$ cat config.mk
export PLATFORM = asap7
export DESIGN_NAME = student_coeff_tl_writer
export DESIGN_NICKNAME = d
export VERILOG_FILES = /design/src/rtl/student_coeff_tl_writer.sv
export SDC_FILE = /design/constraint.sdc
export NUM_CORES = 1
export LEC_CHECK = 0
export ABC_AREA = 0
export BUFFER_PORTS_ARGS = -buffer_cell BUFx2_ASAP7_75t_R
export CORE_ASPECT_RATIO = 1.2
export CORE_MARGIN = 1.2
export CORE_UTILIZATION = 46
export CORNER = BC
export CTS_BUF_LIST = BUFx4_ASAP7_75t_R BUFx8_ASAP7_75t_R
export DETAILED_ROUTE_END_ITERATION = 8
export PLACE_DENSITY = 0.83
export SYNTH_ARGS = -nofsm -noshare
export SYNTH_HDL_FRONTEND = slang
export SYNTH_SLANG_ARGS = --single-unit
export TNS_END_PERCENT = 10
$ cat constraint.sdc
# times in ps, capacitances in fF
create_clock -name clk_i -period 260 [get_ports clk_i]
set_input_delay 0 -clock clk_i [delete_from_list [all_inputs] [get_ports clk_i]]
set_output_delay 0 -clock clk_i [all_outputs]
set_load 5 [all_outputs]
$ cat src/rtl/student_coeff_tl_writer.sv
// TL-UL host that streams FIR coefficients into a coefficient RAM: one PutFullData
// per coefficient at consecutive word addresses, one transaction outstanding at a time.
package tlul_pkg;
  typedef enum logic [2:0] {
    PutFullData    = 3'h0,
    PutPartialData = 3'h1,
    Get            = 3'h4
  } tl_a_op_e;

  typedef enum logic [2:0] {
    AccessAck     = 3'h0,
    AccessAckData = 3'h1
  } tl_d_op_e;

  typedef struct packed {
    logic [4:0] rsvd;
    logic [3:0] instr_type;
    logic [6:0] cmd_intg;
    logic [6:0] data_intg;
  } tl_a_user_t;

  parameter tl_a_user_t TL_A_USER_DEFAULT = '0;

  typedef struct packed {
    logic        a_valid;
    tl_a_op_e    a_opcode;
    logic [2:0]  a_param;
    logic [1:0]  a_size;
    logic [7:0]  a_source;
    logic [31:0] a_address;
    logic [3:0]  a_mask;
    logic [31:0] a_data;
    tl_a_user_t  a_user;
    logic        d_ready;
  } tl_h2d_t;

  typedef struct packed {
    logic        d_valid;
    tl_d_op_e    d_opcode;
    logic [2:0]  d_param;
    logic [1:0]  d_size;
    logic [7:0]  d_source;
    logic        d_sink;
    logic [31:0] d_data;
    logic [6:0]  d_user;
    logic        d_error;
    logic        a_ready;
  } tl_d2h_t;
endpackage

module student_coeff_tl_writer
  import tlul_pkg::*;
#(
  parameter int unsigned AddrWidth     = 10,
  parameter int unsigned CoeffDataSize = 16,
  parameter logic [31:0] BaseAddr      = 32'h0000_0000,
  parameter logic [7:0]  SourceId      = 8'h00
) (
  input  logic                     clk_i,
  input  logic                     rst_ni,
  input  logic                     start_i,
  input  logic [AddrWidth:0]       num_i,
  input  logic                     coeff_valid_i,
  input  logic [CoeffDataSize-1:0] coeff_data_i,
  output logic                     coeff_ready_o,
  output logic                     busy_o,
  output logic                     done_o,
  output logic                     err_o,
  output tl_h2d_t                  tl_o,
  input  tl_d2h_t                  tl_i
);

  // Handshakes: a transfer happens on a clock edge where valid and ready are both high;
  // valid never depends on ready, and payload holds steady while valid waits for ready.
  typedef enum logic [2:0] {
    StIdle,
    StFetch,
    StReq,
    StResp,
    StFin
  } state_e;

  localparam logic [AddrWidth:0] One = 1;

  state_e                   state_q, state_d;
  logic [AddrWidth:0]       count_q, count_d;
  logic [AddrWidth:0]       index_q, index_d;
  logic [CoeffDataSize-1:0] coeff_q, coeff_d;
  logic                     err_q, err_d;
  logic [31:0]              index_ext;

  always_ff @(posedge clk_i or negedge rst_ni) begin
    if (!rst_ni) begin
      state_q <= StIdle;
      count_q <= '0;
      index_q <= '0;
      coeff_q <= '0;
      err_q   <= 1'b0;
    end else begin
      state_q <= state_d;
      count_q <= count_d;
      index_q <= index_d;
      coeff_q <= coeff_d;
      err_q   <= err_d;
    end
  end

  always_comb begin
    state_d = state_q;
    count_d = count_q;
    index_d = index_q;
    coeff_d = coeff_q;
    err_d   = err_q;
    unique case (state_q)
      StIdle: begin
        if (start_i) begin
          count_d = num_i;
          index_d = '0;
          err_d   = 1'b0;
          state_d = (num_i == '0) ? StFin : StFetch;
        end
      end
      StFetch: begin
        if (coeff_valid_i) begin
          coeff_d = coeff_data_i;
          state_d = StReq;
        end
      end
      StReq: begin
        if (tl_i.a_ready) state_d = StResp;
      end
      StResp: begin
        // A failed write is recorded but the sequence keeps going to the last index.
        if (tl_i.d_valid) begin
          if (tl_i.d_error || (tl_i.d_opcode != AccessAck)) err_d = 1'b1;
          index_d = index_q + One;
          state_d = ((index_q + One) == count_q) ? StFin : StFetch;
        end
      end
      StFin:   state_d = StIdle;
      default: state_d = StIdle;
    endcase
  end

  assign index_ext = 32'(index_q[AddrWidth-1:0]);

  always_comb begin
    tl_o           = '0;
    tl_o.a_valid   = (state_q == StReq);
    tl_o.a_opcode  = PutFullData;
    tl_o.a_param   = 3'h0;
    tl_o.a_size    = 2'd2;
    tl_o.a_source  = SourceId;
    tl_o.a_address = BaseAddr + (index_ext << 2);
    tl_o.a_mask    = 4'hF;
    tl_o.a_data    = 32'(coeff_q);
    tl_o.a_user    = TL_A_USER_DEFAULT;
    tl_o.d_ready   = (state_q == StResp);
  end

  assign coeff_ready_o = (state_q == StFetch);
  assign busy_o        = (state_q == StFetch) || (state_q == StReq) || (state_q == StResp);
  assign done_o        = (state_q == StFin);
  assign err_o         = err_q;

  logic unused_tl;
  assign unused_tl = ^{tl_i.d_param, tl_i.d_size, tl_i.d_source, tl_i.d_sink,
                       tl_i.d_data, tl_i.d_user, index_q[AddrWidth]};

endmodule
== Yosys cells after proc, flatten, opt, wreduce, memory -nomap -nowiden ==
Cells that the tools add are included.
Word-level totals
  flip-flop bits (word level): 42
  bits of input ports: 90
  word-level logic and storage cells: 42
Operators by class
  add/sub/neg operators: 1
  equal/unequal tests: 10
  mux-type cells: 14
  reductions and logical operators: 12
Operators with widths (number)
  2-to-1 mux 11 bit: 2
  case mux 11 bit (2 select lines): 1
  2-to-1 mux 3 bit: 6
  case mux 3 bit (4 select lines): 1
  adder 11 x 1 -> 11 bit (second input constant): 1
  equality test 11 bit: 1
  zero test 11 bit: 1
  AND reduction 4 bit: 2
  equality test 3 x 2 -> 1 bit (second input constant): 2
  inequality test 2 x 1 -> 1 bit (second input constant): 3
  inequality test 2 bit (second input constant): 2
  AND reduction 2 bit: 2
  equality test 3 x 1 -> 1 bit (second input constant): 1
  equality test 3 bit (second input constant): 1
  zero test 3 bit: 1
  logical OR 1 bit: 3
  2-to-1 mux 1 bit: 3
  AND reduction 3 bit: 1
  nonzero test 3 bit: 1
  case mux 1 bit (2 select lines): 1
  nonzero test 2 bit: 1

== Logic depth before layout (Yosys ltp) ==
Gate-level depths: netlist of run 1.
  word-level depth: 5
  depth in mapped cells: 8

== Least setup slack after synthesis of run 1 ==
Ideal clock, no wire load.
  path kind: reg2reg
  start: register index_q[3]
  end: register state_q[2]
  arrival: 222.2 ps
  setup slack: 23.1 ps
  stages on the path, launching flop included: 9
  path buffers: 2
  clock period less this slack: 236.9 ps
  path through: DFFASRHQNx1 BUFx6f OR4x1 BUFx6f OR3x1 XNOR2x2 AND5x1 AND3x1 OA21x2
Between the ends
  longest elaborated chain between the ends: 5
RTL lines
  start: declaration: line 87  | logic [AddrWidth:0] index_q, index_d;
  start signal: assignment: line 102  | index_q <= index_d;
  adder 11 x 1 -> 11 bit: line 137  | state_d = ((index_q + One) == count_q) ? StFin : StFetch;
  equality test 11 bit: line 137
  2-to-1 mux 3 bit: line 137
  2-to-1 mux 3 bit: line 134  | if (tl_i.d_valid) begin
  case mux 3 bit (4 select lines): line 114  | unique case (state_q)
  end signal: assignment: line 94  | state_q <= StIdle;
  end signal: assignment: line 100  | state_q <= state_d;
  end: declaration: line 85  | state_e state_q, state_d;
Every way passes these cells. The select of a mux whose other input is x is not followed.
A chain may end at the register's enable or synchronous reset.

== Worst setup path after layout of run 1 ==
  start: register state_q[1]
  end: register index_q[6]
Between the ends
  longest elaborated chain between the ends: 3
  elaborated cells between the ends (all ways): 7
  those cells by class: eq/ne: 3; mux: 1; reduce/logical: 3
RTL lines (line)
  equality test 3 x 2 -> 1 bit / zero test 3 bit (equally long branches): 114
  inequality test 2 x 1 -> 1 bit (no source line), or another cell as far along
  AND reduction 3 bit (no source line)
Parallel ways exist; a longest one is shown, timed or not.

==> metrics.cfg, run 1 <==
[critical_path]
end_kind=register
worstPathCellList=INVx1, AND3x1, AND2x2, NOR2x1, AO21x1, OA21x2
slowest_stage=DFFASRHQNx1
crit_type=register to register
path_buf_inv=1
critPathTopFamily=simple AND/OR/NAND/NOR gates
cp_data_arrival_time_ps=278
start_kind=register
worstPathMaxFanout=12
cpPeakStageDelay_ps=61
crit_required_ps=299

[place]
gp_congestion=0.547
placed_area_um2=47.1
port_buffers=68
hpwl_um=684

[grt]
grt_pass1_wl_um=1630
grt_pass1_vias=3424
grt_max_degree=43
grtUsageTotal=0.0879
grt_overflow_total=0

[logic_synthesis]
synthesis.instances=349
synth_seq_area_share=0.380
ys_ff_latch=42
synth.area.top_cells=DFFASRHQNx1 (38%), BUFx2 (18%), AO21x1 (8.1%), NOR2x1 (7.3%), INVx1 (4.0%)
synth_top_area_cell=DFFASRHQNx1
yosysWarningCount=1
synth_cell_types=32
avgSynthCellArea_um2=0.120
synth_top_area_frac=0.380
syn_area_um2=41.9

[power_and_ir_drop]
p_per_area_nw_per_um2=29500
vdd_drop_max_mv=5.68
p_leak_nw=24.9

[route]
dr.pass1.iters=4
vias=3397
viasPerCell=5.51
wirelength_um=1040
avgRoutedWirePerCell_um=1.69
drcViolationCount=0
ant_nets=0
first_iter_violations=89

[floorplan]
die_w_um=11.1
fp.dieH_um=12.9
core-area_um2=88.6
initial_utilization=0.472
ios=203
num_rows=38
fp.dieArea_um2=143

[clock_tree]
clock-sinks=42
cts_tree=built
numCtsBuffers=5
clkSlewWorstSetupHoldPaths_ps=19
ctsResizeCount=0
htreeDepth=2
clock_latency_ps=43
root_buffer=BUFx4
cts_buffer_depth=2

[timing]
finalHoldViolations=0
rsz0062_at_grt=false
fmax_mhz=4190
finalSetupViolations=0
fin_crit_ps=239
tightest_slew_ps=142
clock-skew-final_ps=2.35
slew_viol_final=0
max_slew_margin=0.555
min_period_over_period=0.918
fin_setup_tns_ps=0

[layout]
fin_nets=630
nFillCells=398
n_antenna_cell=0
post-route-cell-area_um2=54.7
synthToLayoutAreaGrowth_pct=30.6
drive_above_1_share=0.392

[status]
status=finished clean

[min_path]
hp-class=primary input to register

[job]
maxCapViolCount=0

## logic make-up after synthesis
group           synth area share
simple gates               0.167
flops                      0.380
other cells              0.00209
xor+xnor                  0.0463
compound gates             0.172
buf+inv                    0.232
## registers in the layout, indices dropped and copies added, names as in the netlist
name     cells
err_o        1
coeff_q     16
state_q      3
count_q     11
index_q     11
## worst min-delay path: stages
cell,delay (ps)
BUFx2,11
AND2x2,13
AOI211x1,9
AOI221x1,12
OA21x2,14
## placed cells by master (no fill, tap or decap)
cell / n
AND4x1: 2
AOI21x1: 3
DFFASRHQNx1: 42
NAND2x1: 6
OAI22x1: 1
AND5x1: 1
XOR2x2: 2
OA21x2: 12
XNOR2x1: 1
INVx4: 1
BUFx3: 9
AOI211x1: 2
AOI221x1: 2
BUFx4: 6
INVx1: 38
OR4x1: 9
AND3x1: 11
AO21x1: 39
NOR2x1: 35
OA33x2: 1
OR3x2: 1
AND2x2: 5
OA211x2: 1
TIEHIx1: 47
INVx3: 1
TIELOx1: 76
OR5x1: 1
XNOR2x2: 9
BUFx2: 162
OR3x1: 4
AO32x1: 1
OAI21x1: 8
OR4x2: 1
OR2x2: 1
## power breakdown
group	total, mW	internal, mW	leakage [nW]	switching, mW
registers	0.478	0.374	4.70	0.104
logic	0.989	0.470	19.6	0.519
clock network	0.145	0.0598	0.571	0.0849
total	1.61	0.903	24.9	0.708
## path summary, 6_finish.rpt
check	startpoint	to	slack, ps	depth (start not counted)
max reg2reg	state_q[1]$_DFFE_PN0P_	index_q[6]$_DFFE_PN0P_	21	6
min in group asynchronous	rst_ni	coeff_q[11]$_DFFE_PN0P_	11	4
max in group asynchronous	rst_ni	index_q[2]$_DFFE_PN0P_	215	4
min reg2reg	err_o$_DFFE_PN0P_	err_o$_DFFE_PN0P_	41	1
min	start_i	state_q[2]$_DFFE_PN0P_	3	5
max	state_q[1]$_DFFE_PN0P_	index_q[6]$_DFFE_PN0P_	21	6
## metal layers
metal	wire length [µm]	global-route usage
M6	0	0
M4	132	0.0445
M3	540	0.197
M7	0	0
M5	71	0.0346
M2	298	0.150
## cell usage after synthesis (all sizes together)
cell / n
AND2: 5
AND3: 11
AND4: 2
AND5: 1
AO21: 39
AO32: 1
AOI21: 3
AOI211: 2
AOI221: 2
BUF: 108
DFFASRHQN: 42
INV: 38
NAND2: 6
NOR2: 35
OA21: 12
OA211: 1
OA33: 1
OAI21: 8
OAI22: 1
OR2: 1
OR3: 5
OR4: 10
OR5: 1
TIEHI: 1
TIELO: 1
XNOR2: 10
XOR2: 2
## stage by stage
step                total power, mW  hold slack (ps)  setup WS, ps  std cells  utilization
CTS                            1.58             1.55          22.8        616        0.616
floorplan                      1.22            -16.9          23.1        470            -
global placement               1.31             14.8          29.8        515        0.531
global route                   1.66             3.36          14.3        617        0.617
detailed placement             1.32             14.8          25.5        515        0.531
finish                         1.61             3.05          21.4        617        0.617
## area by class of cell
type | instances | area (µm²) | share of cell area
multi-input cells | 159 | 16.1 | 0.295
flip-flops and latches | 42 | 15.9 | 0.291
repair buffers | 171 | 12.6 | 0.230
tie cells | 123 | 5.38 | 0.0984
well taps | 76 | 2.22 | 0.0405
inverters | 38 | 1.66 | 0.0304
clock buffers | 6 | 0.612 | 0.0112
clock inverters | 2 | 0.160 | 0.00293
## repair_timing
action	4_1_cts	5_1_grt
setup endpoints to repair	0	0
setup buffers	0	0
endpoints found under the hold margin	74	1
hold buffers	93	1
Note: power is estimated with default switching activity, not from simulation.
==> inputs of run 2 (changes only) <==
- PLACE_DENSITY: 0.83 -> unset
- PLACE_DENSITY_LB_ADDON: unset -> 0.2
==> metrics.cfg, run 2 (synthesis results as in run 1) <==
[place]
pre_cts_ws_ps=24.4  ; -1.07 ps
hpwl_um=685  ; about the same
port_buffers=68  ; unchanged
gp_congestion=0.560  ; +2.4%
placed_area_um2=47.2  ; +0.19%

[critical_path]
end_kind=register
crit_type=register to register
start_kind=register
cpPeakStageDelay_ps=61  ; about the same
rrSetupSlack_ps=17  ; -4 ps
endpoint=index_q[6]$_DFFE_PN0P_
timing.rr.start=state_q[1]$_DFFE_PN0P_
worstPathMaxFanout=12  ; unchanged
rr_endpoint=index_q[6]$_DFFE_PN0P_
crit_required_ps=299  ; about the same
crit_start=state_q[1]$_DFFE_PN0P_
worstPathCellList=INVx1, AND3x1, AND2x2, NOR2x1, AO21x1, OA21x2
slowest_stage=DFFASRHQNx1
rr_worst_depth=6  ; unchanged
cp_data_arrival_time_ps=282  ; +4 ps

[timing]
clock-skew-final_ps=3.08  ; +0.727 ps
layout_setup_ws_ps=17.2  ; -4.19 ps
fin_setup_tns_ps=0  ; unchanged
fmax_mhz=4120  ; -1.7%
finalSetupViolations=0  ; unchanged
rsz0062_at_grt=false
max_slew_margin=0.555  ; about the same
slew_viol_final=0  ; unchanged
finalHoldViolations=0  ; unchanged
tightest_slew_ps=143  ; +0.166 ps
min_period_over_period=0.934  ; +0.0161
fin_crit_ps=243  ; +4.19 ps

[grt]
grtUsageTotal=0.0790  ; -0.00889
grt_pass1_wl_um=1490  ; -8.7%
grt_max_degree=43  ; unchanged
grt_overflow_total=0  ; unchanged
grt_pass1_vias=3309  ; -3.4%

[route]
drcViolationCount=0  ; unchanged
vias=3376  ; -0.62%
wirelength_um=930  ; -11%
avgRoutedWirePerCell_um=1.51  ; -11%
first_iter_violations=73  ; -18%
dr.pass1.iters=4  ; unchanged
viasPerCell=5.47  ; -0.62%
ant_nets=0  ; unchanged

[power_and_ir_drop]
p_total_mw=1.59  ; -1.5%
p_per_area_nw_per_um2=29000  ; -1.5%
p_leak_nw=25.0  ; +0.38%
vdd_drop_max_mv=6.27  ; +10%

[layout]
final_common_cell=BUFx2
fin_nets=631  ; +0.16%
layout_common_cells=BUFx2 (162), TIELOx1 (76), TIEHIx1 (47), DFFASRHQNx1 (42), AO21x1 (39)
synthToLayoutAreaGrowth_pct=30.6  ; unchanged
post-route-cell-area_um2=54.7  ; unchanged
top_register=coeff_q
drive_above_1_share=0.392  ; unchanged
n_antenna_cell=0  ; unchanged
reg_top3=coeff_q (16), count_q (11), index_q (11)
largest_reg_flops=16  ; unchanged

[floorplan]
core-area_um2=88.6  ; unchanged
num_rows=38  ; unchanged
ios=203  ; unchanged
initial_utilization=0.472  ; unchanged
die_w_um=11.1  ; unchanged
fp.dieArea_um2=143  ; unchanged
fp.dieH_um=12.9  ; unchanged

[status]
status=finished clean

[clock_tree]
ctsResizeCount=0  ; unchanged
root_buffer=BUFx4
htreeDepth=2  ; unchanged
clkSlewWorstSetupHoldPaths_ps=21  ; +2 ps
clock_latency_ps=43  ; about the same
clock-sinks=42  ; unchanged
numCtsBuffers=5  ; unchanged
cts_buffer_depth=2  ; unchanged
cts_tree=built

[job]
maxCapViolCount=0  ; unchanged

[min_path]
hold_depth=5  ; unchanged
hp-class=primary input to register

run 2: worst max-delay path, delay by kind of cell, from the launching register on:
family                 cells  cell delay (ps)
and+or+nand+nor            3              107
DFF                        1               61
AOI/OAI and AO/OA          2               39
buffers and inverters      1               25
run 2: layout make-up:
type | instances | area, µm²
tie | 123 | 5.38
fill | 496 | 34.0
clock buffer | 5 | 0.510
sequential | 42 | 15.9
tap | 76 | 2.22
timing repair buffer | 172 | 12.7
inverter | 38 | 1.66
multi-input combinational | 159 | 16.1
clock inverter | 2 | 0.175
run 2: worst min-delay path by stage:
| stage | endpoint | start | slack (ps) |
|---|---|---|---|
| floorplan | coeff_q[0]$_DFFE_PN0P_ | rst_ni | -17 |
| global placement | coeff_q[5]$_DFFE_PN0P_ | coeff_data_i[5] | 15 |
| detailed placement | coeff_q[14]$_DFFE_PN0P_ | coeff_data_i[14] | 15 |
| CTS | state_q[2]$_DFFE_PN0P_ | start_i | 2 |
| global route | coeff_q[2]$_DFFE_PN0P_ | coeff_data_i[2] | 2 |
| finish | state_q[2]$_DFFE_PN0P_ | start_i | 0.4 |
run 2: per-stage QoR:
stage	hold slack, ps	util	instances
after detailed placement	14.9	0.532	516
after global routing	2.34	0.617	617
after floorplan	-16.9	-	470
after CTS	1.74	0.617	617
final	0.383	0.617	617
after global placement	14.8	0.532	516
run 2: report_power, final:
group          internal [mW]  leakage [nW]  switching (mW)
Clock                 0.0513         0.511          0.0848
Combinational          0.472          19.8           0.505
Sequential             0.374          4.70           0.101
run 2: metal layers:
metal	GRT usage	part of all wire	routed length, µm
M2	0.152	0.32	295
M3	0.156	0.47	436
M4	0.0428	0.13	117
M5	0.0375	0.086	80
M6	0	0	0
M7	0	0	0
run 2: what timing repair did:
action / CTS / global route
setup buffers: 0 / 0
hold endpoints to repair: 74 / 0
hold buffers: 94 / 0
==> inputs of run 3 (changes only) <==
- CORE_ASPECT_RATIO: 1.2 -> unset
- CTS_CLUSTER_SIZE: unset -> 28
==> metrics.cfg, run 3 (synthesis results as in run 1) <==
[clock_tree]
clock-sinks=42  ; unchanged
clock_latency_ps=42  ; about the same
clkSlewWorstSetupHoldPaths_ps=19  ; about the same
cts_buffer_depth=2  ; unchanged
numCtsBuffers=5  ; unchanged
cts_setup_buffers=0  ; unchanged
cts_tree=built
root_buffer=BUFx4
htreeDepth=2  ; unchanged

[critical_path]
slowest_stage=DFFASRHQNx1
critPathTopFamily=simple AND/OR/NAND/NOR gates
cp_data_arrival_time_ps=272  ; -10 ps
rr_endpoint=state_q[0]$_DFFE_PN0P_
worstPathMaxFanout=6  ; -6
crit_start=index_q[3]$_DFFE_PN0P_
path_buf_inv=1  ; unchanged
rrSetupSlack_ps=28  ; +11 ps
cpPeakStageDelay_ps=46  ; -15 ps
crit_required_ps=300  ; about the same
worstPathCellList=OR4x1, OR3x1, XNOR2x2, AND5x1, AND3x1, OAI22x1, BUFx2
end_kind=register
timing.rr.start=index_q[3]$_DFFE_PN0P_
crit_type=register to register
start_kind=register
rr_worst_depth=7  ; +1

[grt]
grt_max_degree=43  ; unchanged
grt_pass1_vias=3318  ; +0.27%
grt_overflow_total=0  ; unchanged
grt_pass1_wl_um=1410  ; -5.2%
grtUsageTotal=0.0762  ; -0.00278

[timing]
fin_crit_ps=232  ; -11.1 ps
rsz0062_at_grt=false
clock-skew-final_ps=2.73  ; -0.349 ps
fin_setup_tns_ps=0  ; unchanged
layout_setup_ws_ps=28.3  ; +11.1 ps
fmax_mhz=4320  ; +4.8%
finalHoldViolations=0  ; unchanged
tightest_slew_ps=136  ; -6.96 ps
max_slew_margin=0.576  ; +0.0218
min_period_over_period=0.891  ; -0.0427
hold_ws_ps=1.44  ; +1.06 ps
slew_viol_final=0  ; unchanged
finalSetupViolations=0  ; unchanged

[floorplan]
die_w_um=11.9  ; +7.5%
core-area_um2=86.8  ; -2.1%
fp.dieH_um=11.9  ; -7.1%
ios=203  ; unchanged
initial_utilization=0.483  ; +0.0103
num_rows=34  ; -11%
fp.dieArea_um2=143  ; -0.14%

[route]
wl_m3_um=400  ; -8.3%
ant_nets=0  ; unchanged
vias=3295  ; -2.4%
viasPerCell=5.40  ; -1.3%
wirelength_um=910  ; -2.2%
drt-m2-wl_um=303  ; +2.7%
dr.pass1.iters=3  ; -1
first_iter_violations=69  ; -5.5%
drcViolationCount=0  ; unchanged
m4_length_um=121  ; +3.4%
avgRoutedWirePerCell_um=1.49  ; -1.0%

[power_and_ir_drop]
clock_power_share=0.088  ; +0.002
p_total_mw=1.59  ; +0.34%
vdd_drop_max_mv=6.77  ; +8.0%
p_per_area_nw_per_um2=29200  ; +0.63%
swShare=0.433  ; -0.00165
p_comb_frac=0.618  ; +0.003
p_leak_nw=25.0  ; -0.15%
netSwitchingPower_uw=690  ; about the same
intPower_uw=903  ; +0.63%
seq_power_share=0.294  ; -0.005

[layout]
fin_util=0.629  ; +0.0116
top_register=coeff_q
final_common_cell=BUFx2
post-route-cell-area_um2=54.5  ; -0.29%
fin_cells=610  ; -1.1%
fin_nets=631  ; unchanged
drive_above_1_share=0.393  ; +0.00112
reg_top3=coeff_q (16), count_q (11), index_q (11)
nFillCells=509  ; +2.6%
synthToLayoutAreaGrowth_pct=30.2
layout_common_cells=BUFx2 (162), TIELOx1 (76), TIEHIx1 (47), DFFASRHQNx1 (42), AO21x1 (39)
n_antenna_cell=0  ; unchanged
largest_reg_flops=16  ; unchanged

[place]
gp_congestion=0.571  ; +1.9%
pre_cts_ws_ps=33.8  ; +9.40 ps
hpwl_um=676  ; -1.3%
place_inst=508  ; -1.6%
placed_area_um2=46.9  ; -0.49%
port_buffers=68  ; unchanged

[status]
status=finished clean

[min_path]
hold_end=state_q[2]$_DFFE_PN0P_
hp-start=start_i
hp-class=primary input to register
hold_depth=5  ; unchanged

[job]
maxCapViolCount=0  ; unchanged

-- run 3: cell types whose count changed in the layout (fill, tap and decap cells not counted) --
| cell | delta |
|---|---|
| INVx5 | +1 |
| INVx3 | +2 |
| INVx4 | -2 |
-- run 3: what timing repair did --
item / 4_1_cts / 5_1_grt
hold endpoints to repair: 75 / 0
endpoints found under the setup margin: 0 / 0
hold buffers: 94 / 0
resized for setup: 0 / 0
-- run 3: power groups by stage --
stage | Sequential (mW) | Combinational, mW | Clock [mW]
after floorplan | 0.470 | 0.748 | 0
after global placement | 0.474 | 0.844 | 0
after detailed placement | 0.474 | 0.849 | 0
after CTS | 0.468 | 0.978 | 0.143
after global routing | 0.476 | 1.03 | 0.150
final | 0.468 | 0.984 | 0.140
-- run 3: worst reg2reg max path: stages, from the launching register on --
cell and delay (ps):
DFFASRHQNx1 46, OR4x1 40, OR3x1 39, XNOR2x2 26, AND5x1 32, AND3x1 22
OAI22x1 9, BUFx2 14
-- run 3: worst max-delay path by stage --
stage          slack, ps                     end  depth (start not counted)
2_1_floorplan         23  state_q[2]$_DFFE_PN0P_                          8
6_report              28  state_q[0]$_DFFE_PN0P_                          7
3_3_place_gp          34  state_q[2]$_DFFE_PN0P_                          6
4_1_cts               30  state_q[0]$_DFFE_PN0P_                          7
5_1_grt               25  state_q[0]$_DFFE_PN0P_                          7
3_5_place_dp          34  state_q[2]$_DFFE_PN0P_                          6
-- run 3: metal layers --
layer,up-vias,track usage,part of all wire
M2,1695,0.145,0.33
M1,1287,-,-
M7,-,0,0
M3,232,0.150,0.44
M5,0,0.0414,0.091
M4,81,0.0401,0.13
M6,0,0,0
-- run 3: area by class of cell --
cell class | instances | area (µm²) | area share
multi-input cells | 159 | 16.1 | 0.296
flip-flops and latches | 42 | 15.9 | 0.292
repair buffers | 172 | 12.7 | 0.233
tie cells | 123 | 5.38 | 0.0987
well taps | 68 | 1.98 | 0.0364
inverters | 38 | 1.66 | 0.0305
clock buffers | 5 | 0.510 | 0.00936
clock inverters | 3 | 0.248 | 0.00455
